## src/rtl/rv32i_types.sv

```systemverilog
// Shared RV32 types for the multiply cluster: words, mul op encoding, controller states.
// Latency: n/a (types and a pure helper function only).
// Backpressure: n/a.
package rv32i_types;

  typedef logic [31:0] rv32i_word;

  // Encoding matches funct3[1:0] of the RV32M multiply group.
  typedef enum logic [1:0] {
    MUL    = 2'b00,
    MULH   = 2'b01,
    MULHSU = 2'b10,
    MULHU  = 2'b11
  } mul_op_t;

  typedef enum logic [1:0] {
    IDLE = 2'd0,
    BUSY = 2'd1,
    RESP = 2'd2
  } mul_ctrl_state_t;

  typedef enum logic [1:0] {
    B_RDY  = 2'd0,
    B_CALC = 2'd1,
    B_DONE = 2'd2
  } booth_state_t;

  localparam int BOOTH_W    = 33;
  localparam int BOOTH_ITER = 33;

  // {licand_sign, lier_sign}; low-half MUL is sign-agnostic but runs signed.
  function automatic logic [1:0] mul_signs(input mul_op_t op);
    case (op)
      MUL, MULH: mul_signs = 2'b11;
      MULHSU:    mul_signs = 2'b10;
      default:   mul_signs = 2'b00;
    endcase
  endfunction

endpackage

```

## src/rtl/mul_ctrl_booth.sv

```systemverilog
// 33-bit radix-2 booth multiplier, one recode/add/shift step per cycle.
// Latency: load edge, 33 iterate cycles, then mult_resp held in DONE until mult drops.
// Backpressure: no abort; mult low freezes the iteration, mult low in DONE returns to ready.
module booth
  import rv32i_types::*;
(
  input  logic      clk,
  input  logic      rst,
  input  logic      mult,
  input  rv32i_word licand,
  input  rv32i_word lier,
  input  logic      licand_sign,
  input  logic      lier_sign,
  output logic      mult_resp,
  output rv32i_word product_l,
  output rv32i_word product_u
);

  booth_state_t       st;
  logic [BOOTH_W:0]   acc;    // one guard bit so A +/- M never overflows
  logic [BOOTH_W-1:0] m;
  logic [BOOTH_W-1:0] q;
  logic               q_m1;
  logic [5:0]         cnt;
  logic [BOOTH_W:0]   m_ext;
  logic [BOOTH_W:0]   sum;

  always_comb begin
    m_ext = {m[BOOTH_W-1], m};
    sum   = acc;
    case ({q[0], q_m1})
      2'b10:   sum = acc - m_ext;
      2'b01:   sum = acc + m_ext;
      default: sum = acc;
    endcase
  end

  always_ff @(posedge clk) begin
    if (rst) begin
      st   <= B_RDY;
      acc  <= '0;
      m    <= '0;
      q    <= '0;
      q_m1 <= 1'b0;
      cnt  <= '0;
    end else begin
      case (st)
        B_RDY: begin
          if (mult) begin
            m    <= {licand_sign & licand[31], licand};
            q    <= {lier_sign & lier[31], lier};
            acc  <= '0;
            q_m1 <= 1'b0;
            cnt  <= '0;
            st   <= B_CALC;
          end
        end
        B_CALC: begin
          if (mult) begin
            // arithmetic shift right of {acc, q, q_m1}
            acc  <= {sum[BOOTH_W], sum[BOOTH_W:1]};
            q    <= {sum[0], q[BOOTH_W-1:1]};
            q_m1 <= q[0];
            cnt  <= cnt + 6'd1;
            if (cnt == 6'(BOOTH_ITER - 1)) st <= B_DONE;
          end
        end
        B_DONE: begin
          if (!mult) st <= B_RDY;
        end
        default: st <= B_RDY;
      endcase
    end
  end

  assign mult_resp = (st == B_DONE);
  assign product_l = q[31:0];
  assign product_u = {acc[30:0], q[32]};

endmodule

```

## src/rtl/mul_ctrl.sv

```systemverilog
// Round-robin issue front end for the shared booth multiplier; optional MUL_FUSE_EN reuses the last product.
// Latency: accept to resp_valid 36 cycles (1 cycle on a fuse hit); one op in flight.
// Backpressure: req_ready only in IDLE without flush; resp held until resp_ready, flush drops it.
module mul_ctrl
  import rv32i_types::*;
#(
  parameter  int N_REQ = 2,
  parameter  int TAG_W = 6,
  localparam int ID_W  = (N_REQ > 1) ? $clog2(N_REQ) : 1
) (
  input  logic                   clk,
  input  logic                   rst_n,
  input  logic                   flush,
  input  logic [N_REQ-1:0]       req_valid,
  output logic [N_REQ-1:0]       req_ready,
  input  logic [2*N_REQ-1:0]     req_op,
  input  logic [32*N_REQ-1:0]    req_rs1,
  input  logic [32*N_REQ-1:0]    req_rs2,
  input  logic [TAG_W*N_REQ-1:0] req_tag,
  output logic                   resp_valid,
  input  logic                   resp_ready,
  output logic [31:0]            resp_data,
  output logic [TAG_W-1:0]       resp_tag,
  output logic [ID_W-1:0]        resp_id
);

  mul_ctrl_state_t  state;
  logic             kill;
  logic [ID_W-1:0]  rr_ptr;

  mul_op_t          cap_op;
  rv32i_word        cap_rs1;
  rv32i_word        cap_rs2;
  logic [TAG_W-1:0] cap_tag;
  logic [ID_W-1:0]  cap_id;

  logic             grant_vld;
  logic [ID_W-1:0]  grant;
  logic [ID_W-1:0]  rr_nxt;
  logic             accept;
  mul_op_t          g_op;
  rv32i_word        g_rs1;
  rv32i_word        g_rs2;
  logic [TAG_W-1:0] g_tag;

  logic             mult;
  logic             mult_resp;
  rv32i_word        product_l;
  rv32i_word        product_u;
  logic [1:0]       cap_signs;
  rv32i_word        sel_res;

  logic             hit;
  rv32i_word        hit_data;

  // first valid port at or after rr_ptr
  always_comb begin
    int idx;
    grant_vld = 1'b0;
    grant     = '0;
    idx       = 0;
    for (int i = 0; i < N_REQ; i++) begin
      idx = int'(rr_ptr) + i;
      if (idx >= N_REQ) idx = idx - N_REQ;
      if (!grant_vld && req_valid[idx]) begin
        grant_vld = 1'b1;
        grant     = ID_W'(idx);
      end
    end
  end

  assign accept    = (state == IDLE) && grant_vld && !flush;
  assign req_ready = accept ? (N_REQ'(1) << grant) : '0;
  assign rr_nxt    = (grant == ID_W'(N_REQ - 1)) ? '0 : grant + ID_W'(1);

  assign g_op  = mul_op_t'(req_op[int'(grant)*2 +: 2]);
  assign g_rs1 = req_rs1[int'(grant)*32 +: 32];
  assign g_rs2 = req_rs2[int'(grant)*32 +: 32];
  assign g_tag = req_tag[int'(grant)*TAG_W +: TAG_W];

  assign mult      = (state == BUSY);
  assign cap_signs = mul_signs(cap_op);
  assign sel_res   = (cap_op == MUL) ? product_l : product_u;

  booth u_booth (
    .clk         (clk),
    .rst         (~rst_n),
    .mult        (mult),
    .licand      (cap_rs1),
    .lier        (cap_rs2),
    .licand_sign (cap_signs[1]),
    .lier_sign   (cap_signs[0]),
    .mult_resp   (mult_resp),
    .product_l   (product_l),
    .product_u   (product_u)
  );

`ifdef MUL_FUSE_EN
  rv32i_word h_rs1;
  rv32i_word h_rs2;
  logic      h_ls;
  logic      h_rs;
  rv32i_word h_pl;
  rv32i_word h_pu;
  logic      hit_v;

  // killed results still refresh the held set: the product itself is valid
  always_ff @(posedge clk) begin
    if (!rst_n) begin
      h_rs1 <= '0;
      h_rs2 <= '0;
      h_ls  <= 1'b0;
      h_rs  <= 1'b0;
      h_pl  <= '0;
      h_pu  <= '0;
      hit_v <= 1'b0;
    end else if ((state == BUSY) && mult_resp) begin
      h_rs1 <= cap_rs1;
      h_rs2 <= cap_rs2;
      h_ls  <= cap_signs[1];
      h_rs  <= cap_signs[0];
      h_pl  <= product_l;
      h_pu  <= product_u;
      hit_v <= 1'b1;
    end
  end

  assign hit      = hit_v && (g_rs1 == h_rs1) && (g_rs2 == h_rs2) &&
                    ((g_op == MUL) || ({h_ls, h_rs} == mul_signs(g_op)));
  assign hit_data = (g_op == MUL) ? h_pl : h_pu;
`else
  assign hit      = 1'b0;
  assign hit_data = '0;
`endif

  always_ff @(posedge clk) begin
    if (!rst_n) begin
      state     <= IDLE;
      kill      <= 1'b0;
      rr_ptr    <= '0;
      cap_op    <= MUL;
      cap_rs1   <= '0;
      cap_rs2   <= '0;
      cap_tag   <= '0;
      cap_id    <= '0;
      resp_data <= '0;
      resp_tag  <= '0;
      resp_id   <= '0;
    end else begin
      case (state)
        IDLE: begin
          if (accept) begin
            cap_op  <= g_op;
            cap_rs1 <= g_rs1;
            cap_rs2 <= g_rs2;
            cap_tag <= g_tag;
            cap_id  <= grant;
            rr_ptr  <= rr_nxt;
            if (hit) begin
              resp_data <= hit_data;
              resp_tag  <= g_tag;
              resp_id   <= grant;
              state     <= RESP;
            end else begin
              state <= BUSY;
            end
          end
        end
        BUSY: begin
          // booth cannot abort, so a flush only marks the op for discard
          if (mult_resp) begin
            kill <= 1'b0;
            if (kill || flush) begin
              state <= IDLE;
            end else begin
              resp_data <= sel_res;
              resp_tag  <= cap_tag;
              resp_id   <= cap_id;
              state     <= RESP;
            end
          end else if (flush) begin
            kill <= 1'b1;
          end
        end
        RESP: begin
          if (flush || resp_ready) state <= IDLE;
        end
        default: state <= IDLE;
      endcase
    end
  end

  assign resp_valid = (state == RESP) && !flush;

endmodule

```

## config.mk

```make
export PLATFORM = asap7
export DESIGN_NAME = mul_ctrl
export DESIGN_NICKNAME = d
export VERILOG_FILES = /design/src/rtl/rv32i_types.sv /design/src/rtl/mul_ctrl_booth.sv /design/src/rtl/mul_ctrl.sv
export SDC_FILE = /design/constraint.sdc
export NUM_CORES = 1
export LEC_CHECK = 0
export ABC_AREA = 1
export BUFFER_PORTS_ARGS = -buffer_cell BUFx2_ASAP7_75t_R
export CORE_UTILIZATION = 28
export CORNER = WC
export DETAILED_ROUTE_END_ITERATION = 7
export PLACE_DENSITY = 0.52
export SLEW_MARGIN = 10
export SYNTH_ARGS = -nofsm -noshare
export SYNTH_HDL_FRONTEND = slang
export SYNTH_SLANG_ARGS = --single-unit
```

## constraint.sdc

```tcl
# times in ps, capacitances in fF
create_clock -name clk -period 740 [get_ports clk]
set_input_delay 148 -clock clk [delete_from_list [all_inputs] [get_ports clk]]
set_output_delay 148 -clock clk [all_outputs]
set_load 1 [all_outputs]
```

==> flow_summary.yaml, run 1 <==
run_status:
  outcome: "complete, no violations"
die:
  dieArea_um2: 926
  core-area_um2: 796
  die_width_um: 30.4
  dieHeight_um: 30.4
  start_util_pct: 28.4
  rows: 104
  io_pins: 192
job:
  drv_cap: 0
yosys:
  seq_area_frac_synth_pct: 28.9
  synth.distinct_cells: 37
  ys_ff_latch: 224
  syn_avg_cell_area_um2: 0.116
  synth_area_um2: 226
  syn_inst: 1951
  synth_top_area_cell: "DFFHQNx1"
  synth.net_count: 2102
  yosysTopAreaCellShare_pct: 28.9
  synth_flop_cell: "DFFHQNx1"
  async_flop_share_pct: 0
  yosys_warnings: 1
  synthTopCellsByArea: "DFFHQNx1 (29%), AO21x1 (8.3%), AOI21x1 (6.2%)"
critical_path:
  cp_max_fo: 6
  crit_family: "simple AND/OR/NAND/NOR gates"
  required_ps: 830
  timing.rr.start: "u_booth.m[5]$_SDFFE_PN0P_"
  cp.buffers_inverters: 0
  path_class: "register to register"
  critPathLaunchType: "register"
  crit_chain: "NAND2x1 > NOR2x2 > NAND2x1 > NOR2x1 > AOI21x1 > AND2x2 > OAI21x1 > AND2x2 > AND2x2 > NAND2x1 > NOR2x1 > AOI21x1 > XOR2x2 > AO21x1 > AOI21x1"
  critPathMaxStageDelay_ps: 119
  cp_slowest_cell: "DFFHQNx2"
  reg2reg_depth: 15
  reg2reg_setup_slack_ps: 24
  crit_arrival_ps: 806
  r2r-end: "u_booth.acc[22]$_SDFFE_PN0P_"
  critPathCaptureType: "register"
power:
  comb_power_share_pct: 36.9
  seq_power_share_pct: 36.8
  max-vdd-ir-drop_mv: 1.48
  powerDensity_nw_per_um2: 3530
  power_switching_mw: 0.312
  p_int_mw: 0.561
  clockPowerShare_pct: 26.3
  power.leakage_nw: 3130
  switching_share_pct: 35.6
placement:
  post-dp-hpwl_mm: 4.70
  gp_congestion: 0.586
  port_buffers: 191
  dpl_cell_area_um2: 240
  place_inst: 2298
sta:
  slew_viol_final: 0
  skew_ps: 12.3
  max_slew_margin_pct: 12.1
  period_share_pct: 96.8
  hold_violations: 0
  tns_ps: 0
  fin_hold_ws_ps: 83.1
  setup_violations: 0
  period_needed_ps: 716
  fmax_mhz: 1400
  tightest_slew_ps: 281
  rsz0062_at_grt: "false"
clock_network:
  cts.htree.levels: 1
  cts_buffer_depth: 3
  cts_buffers: 15
  cts-root-buf: "BUFx8"
  cts_tree: "done"
  holdBufCountCts: 0
  clock_sinks: 224
  clkTransAtPathRegs_ps: 23
  clock_latency_ps: 123
drt:
  m3_length_mm: 2.98
  drc: 0
  antenna_violating_nets_post_route: 0
  wl_m2_mm: 2.45
  wl_per_cell_um: 2.54
  num_vias: 16600
  drtIter0Drc: 271
  viasPerCell: 7.10
  routed_wl_mm: 5.95
  firstDrtPassIters: 4
  dr_wl_m4_um: 296
final_layout:
  nets: 2221
  instances_no_fill: 2340
  drive_above_1_share_pct: 31.3
  finalInstanceArea_um2: 248
  area_growth_pct: 9.61
  n_antenna_cell: 0
min_path:
  hold_start: "req_tag[7]"
  holdPathStages: 3
  hold_path_end: "cap_tag[1]$_SDFFE_PN0P_"
  hold_class: "input pin to register"
global_route:
  grt_first_pass_wirelength_mm: 8.86
  grtUsageTotal_pct: 7.55
  grt_max_degree: 69
  grt_pass1_vias: 15700
  grt-ovfl-total: 0
layout make-up:
type | count | area, um2
timing repair buffer | 263 | 19.8
fill | 3793 | 548
clock inverter | 4 | 0.423
inverter | 282 | 12.6
multi-input combinational | 1284 | 137
clock buffer | 22 | 5.55
sequential | 224 | 65.4
tap | 261 | 7.61
worst reg2reg max path, delay by kind of cell, from the launching register on:
family,cells,stage delay [ps]
AND/OR/NAND/NOR,9,362
AO/OA/AOI/OAI,5,157
flip-flops,1,119
XOR/XNOR,1,48
Yosys cell counts, drive strengths merged, types with 2 or more instances:
| master | number |
|---|---|
| AND3 | 45 |
| AND2 | 126 |
| AO221 | 20 |
| OR3 | 39 |
| NOR2 | 163 |
| NOR3 | 6 |
| BUF | 162 |
| AO22 | 53 |
| MAJ | 3 |
| INV | 282 |
| AO32 | 3 |
| OA211 | 43 |
| XNOR2 | 2 |
| OR2 | 4 |
| NAND2 | 165 |
| DFFHQN | 224 |
| NAND3 | 22 |
| AOI21 | 121 |
| OAI21 | 92 |
| AO21 | 215 |
| AND4 | 7 |
| OA21 | 80 |
| XOR2 | 40 |
| AOI221 | 31 |
timing repair:
action / in CTS / in global routing
endpoints found under the hold margin: 0 / 0
pin swaps: 0 / 5
resized for setup: 1 / 11
endpoints found under the setup margin: 1 / 13
setup buffers: 0 / 15
cloned: 0 / 1
flip-flops by register name (all words and copies together), names as in the netlist:
name / count
u_booth.q: 33
cap_id: 1
u_booth.st: 2
kill: 1
resp_data: 32
u_booth.cnt: 6
cap_tag: 6
resp_tag: 6
cap_rs2: 32
resp_id: 1
state: 2
u_booth.acc: 33
u_booth.q_m1: 1
cap_rs1: 32
u_booth.m: 33
rr_ptr: 1
cap_op: 2
kinds of logic (layout without fill, tap and decap cells):
| logic type | count (synthesis) | count (layout) | synth area share, % |
|---|---|---|---|
| XOR/XNOR | 42 | 42 | 2.99 |
| adder cells (fa/ha/maj) | 4 | 4 | 0.264 |
| flip-flops | 224 | 224 | 28.9 |
| AND/OR/NAND/NOR | 579 | 580 | 24.4 |
| buffers and inverters | 444 | 571 | 11.0 |
| AO/OA/AOI/OAI | 658 | 658 | 32.4 |
per-layer routing:
layer	up-vias	share of wire [%]	track usage (%)
M3	649	50	16.1
M2	9159	41	17.3
M7	-	0	0
M1	6644	-	-
M4	164	5.0	1.25
M6	0	0	0
M5	0	3.7	1.76
power by group through the flow:
stage	Sequential, mW	Clock (mW)	Combinational [mW]
3_5_place_dp	0.332	0	0.317
4_1_cts	0.323	0.235	0.318
6_report	0.323	0.231	0.323
2_1_floorplan	0.328	0	0.276
5_1_grt	0.324	0.243	0.339
3_3_place_gp	0.332	0	0.316
worst max-delay path by stage:
stage,start,end,slack (ps),depth (start not counted)
global placement,u_booth.q[0]$_SDFFE_PN0P_,u_booth.acc[31]$_SDFFE_PN0P_,7,17
global route,u_booth.m[5]$_SDFFE_PN0P_,u_booth.acc[22]$_SDFFE_PN0P_,1,15
finish,u_booth.m[5]$_SDFFE_PN0P_,u_booth.acc[22]$_SDFFE_PN0P_,24,15
floorplan,u_booth.q[0]$_SDFFE_PN0P_,u_booth.acc[19]$_SDFFE_PN0P_,52,17
CTS,u_booth.q[0]$_SDFFE_PN0P_,u_booth.acc[27]$_SDFFE_PN0P_,5,17
detailed placement,u_booth.q[0]$_SDFFE_PN0P_,u_booth.acc[31]$_SDFFE_PN0P_,0.4,16
cells in the final DEF, fill, tap and decap left out, types with 4 or more instances in the layout:
master / n
AND3x1: 45
AO221x1: 20
AOI21x1: 121
BUFx16f: 12
NAND2x1: 139
BUFx2: 248
INVx1: 265
OA21x2: 80
XOR2x2: 38
AO22x1: 53
AOI221x1: 31
OAI21x1: 92
OR2x2: 4
BUFx3: 8
INVx2: 15
NOR2x2: 17
OR3x1: 39
OA211x2: 43
AND4x1: 7
AO21x1: 215
AND2x2: 123
NOR2x1: 146
NOR3x1: 5
NAND2x2: 27
DFFHQNx1: 221
BUFx4f: 4
NAND3x1: 21
stage by stage:
step           utilization (%)  setup slack, ps  total power, mW
3_3_place_gp              30.2             6.84            0.648
3_5_place_dp              30.2            0.394            0.649
6_report                  31.2             23.9            0.877
5_1_grt                   31.2             1.45            0.906
4_1_cts                   30.9             5.28            0.876
2_1_floorplan                -             51.9            0.604
Power figures use the tool's default switching activity.
==> run 2, diff against run 1 <==
==> constraint.sdc (replaced) <==
# times in ps, capacitances in fF
create_clock -name clk -period 740 [get_ports clk]
set_input_delay 148 -clock clk [delete_from_list [all_inputs] [get_ports clk]]
set_output_delay 148 -clock clk [all_outputs]
set_load 2 [all_outputs]
==> flow_summary.yaml, run 2 (same netlist as run 1, synthesis figures left out) <==
run_status:
  outcome: "complete, no violations"
die:
  io_pins: 192
  core-area_um2: 796
  start_util_pct: 28.4
  die_width_um: 30.4
  dieHeight_um: 30.4
  dieArea_um2: 926
  rows: 104
clock_network:
  cts.htree.levels: 1
  cts_buffers: 15
  cts_buffer_depth: 3
  cts-root-buf: "BUFx8"
  clock_sinks: 224
  clkTransAtPathRegs_ps: 30
  cts_tree: "done"
  clock_latency_ps: 125
drt:
  dr_wl_m4_um: 320
  antenna_violating_nets_post_route: 0
  num_vias: 16800
  drtIter0Drc: 330
  m3_length_mm: 2.95
  routed_wl_mm: 5.94
  wl_per_cell_um: 2.54
  viasPerCell: 7.18
  firstDrtPassIters: 4
  wl_m2_mm: 2.43
  drc: 0
final_layout:
  instances_no_fill: 2339
  fillers: 3744
  seq_area_um2: 65.3
  area_growth_pct: 9.86
  final_cell_mix: "INVx1 (265), BUFx2 (248), DFFHQNx1 (222), AO21x1 (215), NOR2x1 (145)"
  multi_input_area_um2: 137
  nets: 2220
  utilization_pct: 31.2
  top_regs: "u_booth.acc x33, u_booth.m x33, u_booth.q x33"
  n_antenna_cell: 0
  finalInstanceArea_um2: 249
  final_common_cell: "INVx1"
  drive_above_1_share_pct: 31.3
sta:
  skew_ps: 14.4
  hold_violations: 0
  layout_setup_ws_ps: 17.2
  setup_violations: 0
  max_slew_margin_pct: 13.9
  fin_hold_ws_ps: 78.1
  period_share_pct: 97.7
  slew_viol_final: 0
  tightest_slew_ps: 276
  period_needed_ps: 723
  fmax_mhz: 1380
  tns_ps: 0
global_route:
  grt_pass1_vias: 15500
  grtUsageTotal_pct: 7.52
  grt-ovfl-total: 0
  grt_max_degree: 65
  grt_first_pass_wirelength_mm: 8.80
power:
  power.leakage_nw: 3130
  powerDensity_nw_per_um2: 3540
  total_power_mw: 0.881
  clockPowerShare_pct: 26.7
  switching_share_pct: 36.3
  max-vdd-ir-drop_mv: 1.56
  comb_power_share_pct: 36.7
  seq_power_share_pct: 36.6
  p_int_mw: 0.558
  power_switching_mw: 0.320
placement:
  post-dp-hpwl_mm: 4.74
  gp_congestion: 0.582
  dp_slack_ps: 5.68
  port_buffers: 191
  place_inst: 2301
  dpl_cell_area_um2: 240
min_path:
  hold_class: "input pin to register"
  hold_start: "req_tag[8]"
critical_path:
  crit_arrival_ps: 821
  critPathLaunchType: "register"
  path_class: "register to register"
  required_ps: 838
  timing.rr.start: "u_booth.q[0]$_SDFFE_PN0P_"
  critPathLaunch: "u_booth.q[0]$_SDFFE_PN0P_"
  cp_max_fo: 22
  critPathCaptureType: "register"
job:
  drv_cap: 0
run 2: per-layer routing:
layer  share of wire (%)  up-vias  GRT usage [%]
M1                     -     6642              -
M2                    41     9219           17.3
M3                    50      750           16.0
M4                   5.4      184           1.19
M5                   4.1        0           1.90
M6                     0        0              0
M7                     0        -              0
run 2: power groups by stage:
stage          combinational (mW)  sequential, mW  clock, mW
6_report                    0.323           0.322      0.235
3_3_place_gp                0.316           0.332          0
2_1_floorplan               0.276           0.328          0
5_1_grt                     0.340           0.323      0.247
3_5_place_dp                0.318           0.332          0
4_1_cts                     0.319           0.323      0.238
run 2: layout make-up:
| cell class | instances | share of cell area, % |
|---|---|---|
| Multi-Input combinational cell | 1283 | 55.0 |
| Sequential cell | 224 | 26.3 |
| Timing Repair Buffer | 263 | 7.95 |
| Inverter | 282 | 5.08 |
| Tap cell | 261 | 3.06 |
| Clock buffer | 18 | 2.06 |
| Clock inverter | 8 | 0.604 |
run 2: worst paths after layout:
path                                       end  slack, ps  cells past startpoint
setup / recovery  u_booth.acc[29]$_SDFFE_PN0P_         17                     17
hold / removal         cap_tag[2]$_SDFFE_PN0P_         78                      3
setup reg to reg  u_booth.acc[29]$_SDFFE_PN0P_         17                     17
hold reg to reg      u_booth.q[7]$_SDFFE_PN0P_         82                      1
run 2: what timing repair did:
action,in CTS,in global routing
hold buffers,0,0
endpoints found under the setup margin,0,12
resized for setup,0,12
setup buffers,0,12
run 2: critical path: stages, from the launching register on:
cell      delay, ps
DFFHQNx1        110
INVx2            29
NOR2x1           35
BUFx10           56
AO21x1           56
NAND2x2          36
XOR2x2           53
NOR2x1           28
INVx2            24
NAND2x2          46
NOR2x2           41
NAND3x1          41
NOR2x1           28
NOR2x1           21
NAND2x1          20
OAI21x1          21
OAI21x1          21
AOI21x1          20
==> run 3, diff against run 2 <==
--- a/config.mk
+++ b/config.mk
@@ -7,9 +7,12 @@
 export LEC_CHECK = 0
 export ABC_AREA = 1
 export BUFFER_PORTS_ARGS = -buffer_cell BUFx2_ASAP7_75t_R
+export CORE_ASPECT_RATIO = 0.7
+export CORE_MARGIN = 3
 export CORE_UTILIZATION = 28
 export CORNER = WC
 export DETAILED_ROUTE_END_ITERATION = 7
+export MAX_ROUTING_LAYER = M5
 export PLACE_DENSITY = 0.52
 export SLEW_MARGIN = 10
 export SYNTH_ARGS = -nofsm -noshare
==> flow_summary.yaml, run 3 (same netlist as run 1, synthesis figures left out) <==
run_status:
  outcome: "complete, no violations"
drt:
  wl_per_cell_um: 2.84
  dr_wl_m4_um: 663
  drtIter0Drc: 383
  num_vias: 17400
  firstDrtPassIters: 4
  antenna_violating_nets_post_route: 0
  routed_wl_mm: 6.63
  viasPerCell: 7.45
  m3_length_mm: 2.74
  drc: 0
  wl_m2_mm: 3.01
power:
  power_switching_mw: 0.323
  power.leakage_nw: 3210
  switching_share_pct: 35.8
  comb_power_share_pct: 38.2
  p_int_mw: 0.576
  seq_power_share_pct: 35.6
  max-vdd-ir-drop_mv: 1.22
  clockPowerShare_pct: 26.2
  powerDensity_nw_per_um2: 3590
min_path:
  hold_class: "register to register"
  hold_start: "cap_rs2[3]$_SDFFE_PN0P_"
  holdPathStages: 1
  hold_path_end: "u_booth.q[3]$_SDFFE_PN0P_"
die:
  dieHeight_um: 29.8
  die_width_um: 40.0
  start_util_pct: 28.4
  io_pins: 192
  dieArea_um2: 1190
  core-area_um2: 797
  rows: 87
sta:
  slew_viol_final: 0
  layout_setup_ws_ps: 24.1
  period_share_pct: 96.7
  setup_violations: 0
  fmax_mhz: 1400
  tns_ps: 0
  tightest_slew_ps: 238
  max_slew_margin_pct: 25.8
  period_needed_ps: 716
  skew_ps: 11.6
  hold_violations: 0
placement:
  dp_slack_ps: -27.4
  gp_congestion: 0.640
  port_buffers: 191
  post-dp-hpwl_mm: 5.28
  place_inst: 2270
global_route:
  grt_first_pass_wirelength_mm: 9.52
  grtUsageTotal_pct: 8.29
  grt_max_degree: 67
  grt_pass1_vias: 15100
  grt-ovfl-total: 0
clock_network:
  holdBufCountCts: 0
  clock_latency_ps: 121
  cts-root-buf: "BUFx8"
  clkTransAtPathRegs_ps: 25
  cts.htree.levels: 1
  cts_tree: "done"
  cts_buffers: 15
  cts_buffer_depth: 3
  clock_sinks: 224
final_layout:
  n_antenna_cell: 0
  final_common_cell: "BUFx2"
  top_regs: "u_booth.acc x33, u_booth.m x33, u_booth.q x33"
  final_cell_mix: "BUFx2 (276), INVx1 (264), DFFHQNx1 (223), AO21x1 (214), NOR2x1 (143)"
  utilization_pct: 31.5
  nets: 2259
  fillers: 3716
  drive_above_1_share_pct: 33.0
  instances_no_fill: 2334
  area_growth_pct: 10.9
critical_path:
  cp_max_fo: 5
  critPathCaptureType: "register"
  timing.rr.start: "u_booth.m[4]$_SDFFE_PN0P_"
  reg2reg_depth: 16
  required_ps: 829
  critPathLaunchType: "register"
  path_class: "register to register"
  crit_arrival_ps: 805
  r2r-end: "u_booth.acc[20]$_SDFFE_PN0P_"
  reg2reg_setup_slack_ps: 24
job:
  drv_cap: 0
==> run 3: worst max-delay path by stage <==
| stage | start | endpoint | slack (ps) |
|---|---|---|---|
| 5_1_grt | u_booth.m[0]$_SDFFE_PN0P_ | u_booth.acc[19]$_SDFFE_PN0P_ | -0.8 |
| 3_3_place_gp | u_booth.m[10]$_SDFFE_PN0P_ | u_booth.acc[29]$_SDFFE_PN0P_ | -27 |
| 4_1_cts | u_booth.m[11]$_SDFFE_PN0P_ | u_booth.acc[29]$_SDFFE_PN0P_ | 0.7 |
| 2_1_floorplan | u_booth.q[0]$_SDFFE_PN0P_ | u_booth.acc[19]$_SDFFE_PN0P_ | 52 |
| 3_5_place_dp | u_booth.m[10]$_SDFFE_PN0P_ | u_booth.acc[29]$_SDFFE_PN0P_ | -27 |
| 6_report | u_booth.m[4]$_SDFFE_PN0P_ | u_booth.acc[20]$_SDFFE_PN0P_ | 24 |
==> run 3: repair_timing <==
item	in CTS	in global routing
pin swaps	1	39
setup buffers	2	36
gates cloned	0	1
setup endpoints to repair	14	17
gates resized for setup	2	22
==> run 3: per-layer routing <==
| metal | track usage (%) | share of wire (%) | vias up |
|---|---|---|---|
| M5 | 1.10 | 3.2 | 0 |
| M4 | 2.57 | 10 | 185 |
| M3 | 11.1 | 41 | 902 |
| M2 | 16.4 | 45 | 9581 |
| M7 | - | 0 | - |
| M6 | - | 0 | 0 |
| M1 | - | - | 6718 |
==> run 3: worst max-delay path, cell delays in order, from the launching register on <==
cell	delay, ps
DFFHQNx1	111
NAND2x2	31
NOR3x1	48
NAND2x1	26
OAI21x1	59
BUFx6f	50
XOR2x2	46
NAND2x2	25
BUFx2	34
INVx1	10
OA21x2	40
AOI21x1	29
OAI21x1	26
AOI21x1	34
XOR2x2	50
AO21x1	39
AOI21x1	19
==> run 3: area by class of cell <==
type	instances	area, um2	share of cell area, %
clock inverters	2	0.671	0.267
inverters	282	12.7	5.04
repair buffers	302	23.1	9.19
multi-input cells	1283	137	54.6
well taps	218	6.36	2.53
clock buffers	23	5.76	2.29
flip-flops and latches	224	65.3	26.0
==> run 3: power groups by stage <==
stage	Combinational, mW	Sequential, mW	Clock (mW)
CTS	0.327	0.322	0.237
floorplan	0.276	0.328	0
global placement	0.324	0.331	0
detailed placement	0.325	0.331	0
finish	0.344	0.322	0.236
global route	0.360	0.322	0.248
==> run 3: stage by stage <==
stage          hold WS, ps  instance area [um2]  power (mW)
2_1_floorplan         82.2                  226       0.604
3_3_place_gp          86.9                  240       0.655
3_5_place_dp          87.4                  240       0.656
4_1_cts               77.4                  247       0.886
5_1_grt               76.6                  251       0.931
6_report              81.4                  251       0.902
